**config.mk**
```make
export PLATFORM = ihp-sg13g2
export DESIGN_NAME = tstate_wb_sequencer_flat
export DESIGN_NICKNAME = d
export VERILOG_FILES = /design/src/rtl/tstate_wb_sequencer_if.sv /design/src/rtl/tstate_wb_sequencer.sv /design/src/flat_wrapper.sv
export SDC_FILE = /design/constraint.sdc
export NUM_CORES = 1
export LEC_CHECK = 0
export CORE_AREA = 17 17 80 83
export DETAILED_ROUTE_END_ITERATION = 8
export DIE_AREA = 0 0 97 100
export DONT_BUFFER_PORTS = 1
export SYNTH_ARGS = -nofsm -noshare
export SYNTH_HDL_FRONTEND = slang
export SYNTH_SLANG_ARGS = --single-unit
```
**constraint.sdc**
```tcl
create_clock -name phi1 -period 1.1 [get_ports phi1]
set_clock_uncertainty 0.1 [all_clocks]
set_input_delay 0.165 -clock phi1 [delete_from_list [all_inputs] [get_ports phi1]]
set_output_delay 0.165 -clock phi1 [all_outputs]
set_load 0.03 [all_outputs]
```
**src/rtl/tstate_wb_sequencer_if.sv**
```systemverilog
// Bus bundle between the 6502C random-logic decoder and the T-state/writeback sequencer.
// WB_BYPASS_EN selects bypass_hit (bypass build) or stall_req (default build) as the hazard output.
interface tstate_wb_sequencer_if #(
  parameter int NUM_T    = 7,
  parameter int NUM_DEST = 3
) ();
  logic                rdy;
  logic                last_cyc;
  logic                wb_req;
  logic [NUM_DEST-1:0] wb_dest;
  logic [NUM_DEST-1:0] src_rd;
  logic [NUM_T-1:0]    t_state;
  logic [NUM_DEST-1:0] wb_en;
  logic                q_full;
  logic                t_ovf;
`ifdef WB_BYPASS_EN
  logic [NUM_DEST-1:0] bypass_hit;
`else
  logic                stall_req;
`endif

  // Decoder side: drives cycle qualifiers, observes sequencing and writeback
  modport master (
    output rdy, last_cyc, wb_req, wb_dest, src_rd,
`ifdef WB_BYPASS_EN
    input  bypass_hit,
`else
    input  stall_req,
`endif
    input  t_state, wb_en, q_full, t_ovf
  );

  // Sequencer side
  modport slave (
    input  rdy, last_cyc, wb_req, wb_dest, src_rd,
`ifdef WB_BYPASS_EN
    output bypass_hit,
`else
    output stall_req,
`endif
    output t_state, wb_en, q_full, t_ovf
  );
endinterface

```
**src/rtl/tstate_wb_sequencer.sv**
```systemverilog
// T-state sequencer with deferred register writeback (fetch/execute overlap).
// One-hot T-state generation, sticky overrun flag, and a small FIFO of pending
// one-hot writeback destinations that fire in slot WB_SLOT or on last_cyc.
// Optional feature macro: WB_BYPASS_EN (bypass_hit output replaces stall_req).
module tstate_wb_sequencer #(
  parameter int NUM_T    = 7,
  parameter int NUM_DEST = 3,
  parameter int WB_SLOT  = 2,
  parameter int Q_DEPTH  = 2
) (
  input  logic                  phi1,
  input  logic                  rst,
  tstate_wb_sequencer_if.slave  bus
);

  localparam int CNT_W = $clog2(Q_DEPTH + 1);
  localparam logic [NUM_T-1:0]    T1_ONEHOT = {{(NUM_T-2){1'b0}}, 2'b10};
  localparam logic [NUM_DEST-1:0] DEST_ONE  = {{(NUM_DEST-1){1'b0}}, 1'b1};

  logic [NUM_T-1:0]    t_state_q, t_state_d;
  logic                t_ovf_q, t_ovf_d;
  logic [CNT_W-1:0]    count_q, count_d;
  logic [NUM_DEST-1:0] entry_q [Q_DEPTH];
  logic [NUM_DEST-1:0] entry_d [Q_DEPTH];

  logic                dest_onehot;
  logic                fire;
  logic                capture;
  logic [CNT_W-1:0]    count_pop;
  logic [NUM_DEST-1:0] pend_masked [Q_DEPTH];
  logic [NUM_DEST-1:0] pend_or;
  logic [NUM_DEST-1:0] hit;

  // A malformed (zero or multi-hot) destination is silently dropped on capture.
  assign dest_onehot = (bus.wb_dest != '0) &&
                       ((bus.wb_dest & (bus.wb_dest - DEST_ONE)) == '0);

  // last_cyc also fires so an instruction shorter than WB_SLOT still flushes its predecessor.
  assign fire    = bus.rdy && (count_q != '0) && (t_state_q[WB_SLOT] || bus.last_cyc);
  assign capture = bus.rdy && bus.last_cyc && bus.wb_req && dest_onehot;

  // Valid entries that are still pending after this cycle (the firing head is excluded).
  generate
    for (genvar gi = 0; gi < Q_DEPTH; gi++) begin : g_pend
      assign pend_masked[gi] = ((count_q > CNT_W'(gi)) && !(fire && (gi == 0)))
                               ? entry_q[gi] : '0;
    end
  endgenerate

  // OR-reduce the pending destinations into one hazard mask.
  always_comb begin
    pend_or = '0;
    for (int i = 0; i < Q_DEPTH; i++) begin
      pend_or = pend_or | pend_masked[i];
    end
  end

  assign hit = bus.src_rd & pend_or;

  // Next T-state and sticky overrun flag; everything holds while rdy is low.
  always_comb begin
    t_state_d = t_state_q;
    t_ovf_d   = t_ovf_q;
    if (bus.rdy) begin
      if (bus.last_cyc) begin
        t_state_d = T1_ONEHOT;
      end else if (t_state_q[NUM_T-1]) begin
        t_state_d = T1_ONEHOT;
        t_ovf_d   = 1'b1;
      end else begin
        t_state_d = t_state_q << 1;
      end
    end
  end

  // Queue next state: pop the fired head first, then append the captured entry behind what remains.
  always_comb begin
    for (int i = 0; i < Q_DEPTH; i++) begin
      entry_d[i] = entry_q[i];
    end
    count_pop = count_q;
    if (fire) begin
      for (int i = 0; i < Q_DEPTH - 1; i++) begin
        entry_d[i] = entry_q[i+1];
      end
      entry_d[Q_DEPTH-1] = '0;
      count_pop = count_q - CNT_W'(1);
    end
    count_d = count_pop;
    // A full queue without a pop cannot see a capture because last_cyc always fires;
    // the guard just keeps an illegal sequence from corrupting the count.
    if (capture && (count_pop < CNT_W'(Q_DEPTH))) begin
      for (int i = 0; i < Q_DEPTH; i++) begin
        if (count_pop == CNT_W'(i)) begin
          entry_d[i] = bus.wb_dest;
        end
      end
      count_d = count_pop + CNT_W'(1);
    end
  end

  // State registers; reset lands in T1 (fetch) and discards any pending writebacks.
  always_ff @(posedge phi1 or posedge rst) begin
    if (rst) begin
      t_state_q <= T1_ONEHOT;
      t_ovf_q   <= 1'b0;
      count_q   <= '0;
      for (int i = 0; i < Q_DEPTH; i++) begin
        entry_q[i] <= '0;
      end
    end else begin
      t_state_q <= t_state_d;
      t_ovf_q   <= t_ovf_d;
      count_q   <= count_d;
      for (int i = 0; i < Q_DEPTH; i++) begin
        entry_q[i] <= entry_d[i];
      end
    end
  end

  assign bus.t_state = t_state_q;
  assign bus.t_ovf   = t_ovf_q;
  assign bus.q_full  = (count_q == CNT_W'(Q_DEPTH));
  assign bus.wb_en   = fire ? entry_q[0] : '0;

`ifdef WB_BYPASS_EN
  // Datapath forwards SB onto the read bus for these registers.
  assign bus.bypass_hit = hit;
`else
  // System holds rdy low while a read depends on a not-yet-written register.
  assign bus.stall_req = |hit;
`endif

endmodule

```
**src/flat_wrapper.sv**
```systemverilog
// flat-port wrapper written by rule: the top's interface ports become plain ports
module tstate_wb_sequencer_flat 
#(
  parameter int NUM_T    = 7,
  parameter int NUM_DEST = 3,
  parameter int WB_SLOT  = 2,
  parameter int Q_DEPTH  = 2
)
  (phi1, rst, bus_rdy, bus_last_cyc, bus_wb_req, bus_wb_dest, bus_src_rd, bus_stall_req, bus_t_state, bus_wb_en, bus_q_full, bus_t_ovf);
  tstate_wb_sequencer_if #(.NUM_T(NUM_T), .NUM_DEST(NUM_DEST)) bus_i ();
  input  logic phi1;
  input  logic rst;
  input wire logic [$bits(bus_i.rdy)-1:0] bus_rdy;
  input wire logic [$bits(bus_i.last_cyc)-1:0] bus_last_cyc;
  input wire logic [$bits(bus_i.wb_req)-1:0] bus_wb_req;
  input wire logic [$bits(bus_i.wb_dest)-1:0] bus_wb_dest;
  input wire logic [$bits(bus_i.src_rd)-1:0] bus_src_rd;
  output wire logic [$bits(bus_i.stall_req)-1:0] bus_stall_req;
  output wire logic [$bits(bus_i.t_state)-1:0] bus_t_state;
  output wire logic [$bits(bus_i.wb_en)-1:0] bus_wb_en;
  output wire logic [$bits(bus_i.q_full)-1:0] bus_q_full;
  output wire logic [$bits(bus_i.t_ovf)-1:0] bus_t_ovf;
  assign bus_i.rdy = bus_rdy;
  assign bus_i.last_cyc = bus_last_cyc;
  assign bus_i.wb_req = bus_wb_req;
  assign bus_i.wb_dest = bus_wb_dest;
  assign bus_i.src_rd = bus_src_rd;
  assign bus_stall_req = bus_i.stall_req;
  assign bus_t_state = bus_i.t_state;
  assign bus_wb_en = bus_i.wb_en;
  assign bus_q_full = bus_i.q_full;
  assign bus_t_ovf = bus_i.t_ovf;
  tstate_wb_sequencer #(.NUM_T(NUM_T), .NUM_DEST(NUM_DEST), .WB_SLOT(WB_SLOT), .Q_DEPTH(Q_DEPTH)) u_core (.phi1(phi1), .rst(rst), .bus(bus_i));
endmodule
```
==> flow_metrics.tcl, run 1 <==
set metrics [dict create \
    swShare_pct 20.0 \
    drt_iter0_markers 75 \
    ant_nets 0 \
    finalMaxSlewViolations 0 \
    cts_root_buffer "buf_2" \
    violations "setup timing" \
    clk_latency_ns 0.19 \
    die_area_um2 9700 \
    core-area_um2 3770 \
    p_clk_share_pct 18.8 \
    finalHoldViolations 0 \
    hold_slack_ns 0.0212 \
    nWellTaps 0 \
    holdPathStages 3 \
    fin_nets 128 \
    final_area_um2 1730 \
    numCtsBuffers 5 \
    hpwl_um 2130 \
    grtUsagemetal4_pct 0 \
    p_int_mw 1.03 \
    holdCritStartpoint "bus_wb_dest[2]" \
    cp-start-kind "register" \
    seqPwrFrac_pct 69.1 \
    power_frac_comb_pct 12.1 \
    fin_ws_ns -0.142 \
    worstMarginPinSlew_ns 0.204 \
    p_per_area_nw_per_um2 742 \
    wl_um 2930 \
    pin_count 24 \
    clock_path_buffers 2 \
    drc 0 \
    placedInstanceArea_um2 1530 \
    min_to "u_core.entry_q[1]" \
    synth_nets 106 \
    wl_metal2_um 1430 \
    syn_avg_cell_area_um2 15.7 \
    drv_cap 0 \
    wl_per_cell_um 24.9 \
    peakVddDrop_uv 3450 \
    grt_pass1_vias 728 \
    antennaDiodeCount 0 \
    yosysSeqAreaShare_pct 49.4 \
    drtPass1Iterations 4 \
    rsz0062_at_grt "true" \
    dr_wl_metal3_um 1440 \
    die_h_um 100 \
    p_sw_mw 0.256 \
    top_usage_layer "Metal2" \
    r2r_slack_ns -0.06 \
    yosysWarningCount 1 \
    finalCritPeriodShare_pct 113 \
    grt.metal2_usage_pct 11.5 \
    place_congestion 0.511 \
    vias 707 \
    slew_headroom_pct 91.9 \
    max_freq_mhz 805 \
    hold_class "in -> reg" \
    layout_common_cells "13 x dfrbpq_1, 12 x o21ai_1, 12 x inv_1, 12 x buf_1, 9 x nand3_1" \
    synth_cell_types 23 \
    timing.rr.end "u_core.entry_q[3]" \
    floorplan.rows 16 \
    grt_overflow 0 \
    grt_start_max_net_pins 10 \
    cts.clk_slew.worst_paths_ns 0.05 \
    setup_viol 7 \
    fin_crit_ns 1.24 \
    grt_first_pass_wirelength_um 4640 \
    outcome "finished, violations left" \
    grt_util_all_layers_pct 4.74 \
    initial_core_util_pct 39.4 \
    dieWidth_um 97 \
    drv_fanout 0 \
    arrival_ns 0.98 \
    worstSetupPathType "reg -> out" \
    ys_ff_latch 15 \
    grt_use_metal3_pct 7.94 \
    worstReg2RegStart "u_core.bus.t_state[2]" \
    cts_tree "done" \
    viasPerCell 5.99 \
    reg2reg_depth 7 \
    endpoint_kind "primary output" \
    critical_path_peak_fanout 4 \
    drive_gt1_share_pct 15.3 \
    io_buffers 0 \
    wl_metal4_um 56 \
    worstPathRequired_ns 0.83 \
    area_growth_pct 16.1 \
    antenna_found_initial 0 \
    h-tree-depth 2 \
    tns_ns -0.444 \
    syn_area_um2 1490 \
    final_common_cell "dfrbpq_1" \
    postSynthCellCount 95 \
    leakage_nw 133 \
    utilization_pct 45.8 \
    cts_sinks 15 \
]
worst max-delay path by stage:
stage	startpoint	to	slack [ns]	cells after the start
global route	u_core.bus.t_state[2]	bus_stall_req	-0.23	5
detailed placement	u_core.bus.t_state[2]	bus_stall_req	0.002	5
floorplan	u_core.bus.t_state[2]	bus_stall_req	-0.02	5
global placement	bus_last_cyc	bus_stall_req	0.04	5
finish	u_core.bus.t_state[2]	bus_stall_req	-0.14	5
CTS	u_core.bus.t_state[2]	bus_stall_req	-0.16	5
sequential cells by signal (all words and copies together) (netlist names):
name and flops:
u_core.bus.t_ovf 1, u_core.count_q 2, u_core.entry_q 6, u_core.bus.t_state 6
cell families after synthesis:
group | synth area share, %
AND/OR/NAND/NOR | 23.2
other | 0.488
multiplexers | 7.32
XOR/XNOR | 0.976
AO/OA/AOI/OAI | 12.2
flip-flops | 49.4
buffers and inverters | 6.46
synth_stat cells (all sizes together):
library cell / n / area share, %
nor4: 1 / 0.73
and2: 6 / 3.7
mux2: 6 / 7.3
inv: 12 / 4.4
nand2b: 1 / 0.61
nand4: 5 / 3.7
a21o: 4 / 3.5
dfrbpq: 15 / 49
a22oi: 1 / 0.73
nor2b: 3 / 1.8
nand2: 6 / 2.9
nor3: 1 / 0.61
o21ai: 12 / 7.3
nand3: 9 / 5.5
or4: 1 / 0.98
a21oi: 1 / 0.61
nor2: 5 / 2.7
buf: 4 / 2.1
xor2: 1 / 0.98
tielo: 1 / 0.49
repair_timing:
action | in CTS | in global routing
gates resized for setup | 7 | 2
pin swaps | 8 | 5
hold buffers | 2 | 2
setup buffers | 4 | 2
setup endpoints to repair | 5 | 11
endpoints found under the hold margin | 7 | 2
area by class of cell:
class | instances | area, µm²
clock buffers | 7 | 59.9
clock inverters | 1 | 5.44
fillers | 247 | 2050
inverters | 12 | 67.1
multi-input cells | 63 | 655
flip-flops and latches | 15 | 738
tie cells | 1 | 7.26
repair buffers | 19 | 194
worst max-delay path: stages (launching register included):
cell and delay [ns]:
dfrbpq_2 0.19, o21ai_1 0.17, a21o_1 0.16, nand3_1 0.08
nand4_1 0.07, buf_4 0.12
metal layers:
layer   vias to the layer above  part of all wire (%)
Metal1                      377                     -
Metal2                      318                    49
Metal4                        0                   1.9
Metal5                        -                     0
Metal3                       12                    49
power groups by stage:
stage / sequential, mW / combinational (mW) / clock (mW)
after floorplan: 0.891 / 0.110 / 0
after global placement: 0.895 / 0.135 / 0
after detailed placement: 0.896 / 0.137 / 0
after CTS: 0.886 / 0.149 / 0.248
after global routing: 0.890 / 0.173 / 0.276
final: 0.885 / 0.155 / 0.241
metrics by stage:
step                      cells  worst slack, ns  power (mW)
after CTS                   114           -0.158        1.28
after detailed placement    100          0.00177        1.03
after floorplan              95          -0.0245        1.00
final                       118           -0.142        1.28
after global routing        118           -0.227        1.34
after global placement      100           0.0408        1.03
(Power assumes the default switching activity.)
==> inputs of run 2 (changes only) <==
CORE_AREA = unset   (was 17 17 80 83)
CORE_MARGIN = 17   (was unset)
CORE_UTILIZATION = 30   (was unset)
DIE_AREA = unset   (was 0 0 97 100)
==> flow_metrics.tcl, run 2 (same netlist as run 1, synthesis figures left out) <==
set metrics [dict create \
    swShare_pct 19.1 \
    cp-start-kind "register" \
    vias 702 \
    arrival_ns 0.93 \
    cts_sinks 15 \
    final_cells 119 \
    peakVddDrop_uv 11500 \
    fin_crit_ns 1.20 \
    cts.clk_slew.worst_paths_ns 0.04 \
    clk_latency_ns 0.19 \
    initial_core_util_pct 31.2 \
    max_freq_mhz 836 \
    setup_viol 7 \
    hold_class "in -> reg" \
    p_per_area_nw_per_um2 778 \
    ant_nets 0 \
    h-tree-depth 2 \
    layout_common_cells "13 x buf_1, 13 x dfrbpq_1, 12 x o21ai_1, 12 x inv_1, 9 x nand3_1" \
    floorplan.rows 18 \
    cts_root_buffer "buf_4" \
    tns_ns -0.289 \
    pin_count 24 \
    utilization_pct 36.9 \
    worstPathRequired_ns 0.83 \
    fin_nets 129 \
    io_buffers 0 \
    endpoint_kind "primary output" \
    drive_gt1_share_pct 16.8 \
    drc 0 \
    finalHoldViolations 0 \
    nWellTaps 0 \
    cts_tree "done" \
    clock_path_buffers 2 \
    p_int_mw 1.11 \
    die_h_um 104 \
    grt_overflow 0 \
    wl_um 2880 \
    antennaDiodeCount 0 \
    core-area_um2 4770 \
    drtPass1Iterations 3 \
    place_congestion 0.512 \
    finalCritPeriodShare_pct 109 \
    antenna_found_initial 0 \
    setup.worst_path.start "u_core.bus.t_state[2]" \
    rsz0062_at_grt "true" \
    grt_pass1_vias 755 \
    drt_iter0_markers 70 \
    grt_first_pass_wirelength_um 4840 \
    hpwl_um 2110 \
    hold_slack_ns 0.0102 \
    p_sw_mw 0.261 \
    numCtsBuffers 5 \
    fin_ws_ns -0.0958 \
    worstSetupPathType "reg -> out" \
    leakage_nw 191 \
    viasPerCell 5.90 \
    worstReg2RegStart "u_core.bus.t_state[2]" \
    slew_headroom_pct 91.8 \
    die_area_um2 10900 \
    grt_start_max_net_pins 9 \
    drv_cap 0 \
    violations "setup timing" \
    wl_per_cell_um 24.2 \
    critical_path_peak_fanout 5 \
    outcome "finished, violations left" \
    holdCritStartpoint "bus_wb_dest[2]" \
    dieWidth_um 104 \
    finalMaxSlewViolations 0 \
    p_clk_share_pct 23.5 \
    post-place-cells 100 \
    drv_fanout 0 \
    power_frac_comb_pct 11.4 \
    grt_util_all_layers_pct 4.26 \
    area_growth_pct 18.2 \
    worstMarginPinSlew_ns 0.207 \
    seqPwrFrac_pct 65.1 \
]
run 2: per-layer routing:
layer	wire length [µm]	track usage, %
Metal5	0	0
Metal4	13	0
Metal3	1320	6.88
Metal2	1550	10.6
run 2: power by group through the flow:
| stage | sequential (mW) | clock, mW | combinational (mW) |
|---|---|---|---|
| after CTS | 0.890 | 0.331 | 0.149 |
| after detailed placement | 0.898 | 0 | 0.136 |
| after floorplan | 0.891 | 0 | 0.110 |
| after global placement | 0.895 | 0 | 0.136 |
| after global routing | 0.897 | 0.359 | 0.175 |
| final | 0.889 | 0.321 | 0.156 |
run 2: final timing paths:
path	endpoint	slack [ns]	cells past startpoint
min reg2reg	u_core.entry_q[2]	0.21	2
max in group asynchronous	u_core.entry_q[3]	0.51	2
min	u_core.entry_q[5]	0.01	1
max	bus_stall_req	-0.1	6
min in group asynchronous	u_core.bus.t_ovf	0.18	1
max reg2reg	u_core.entry_q[4]	-0.03	7
run 2: area by class of cell:
| class | count | area [µm²] |
|---|---|---|
| multi-input combinational | 63 | 659 |
| timing repair buffer | 20 | 194 |
| tie | 1 | 7.26 |
| inverter | 12 | 67.1 |
| fill | 331 | 3010 |
| clock buffer | 7 | 87.1 |
| sequential | 15 | 738 |
| clock inverter | 1 | 5.44 |
run 2: what timing repair did:
item / 4_1_cts / 5_1_grt
setup buffers: 4 / 4
pin swaps: 3 / 7
gates resized for setup: 6 / 4
hold endpoints to repair: 5 / 1
hold buffers: 2 / 1
endpoints found under the setup margin: 5 / 8
run 2: worst max-delay path: stages, from the launching register on:
cell      delay [ns]
dfrbpq_2        0.18
o21ai_1         0.08
buf_2           0.11
a21o_1          0.11
nand3_1         0.08
nand4_1         0.07
buf_4           0.11
run 2: stage by stage:
stage / setup slack [ns] / power, mW / cell area [µm²]
after global routing: -0.182 / 1.43 / 1760
final: -0.0958 / 1.37 / 1760
after global placement: 0.0390 / 1.03 / 1530
after detailed placement: 0.00900 / 1.03 / 1530
after floorplan: -0.0245 / 1.00 / 1490
after CTS: -0.114 / 1.37 / 1700
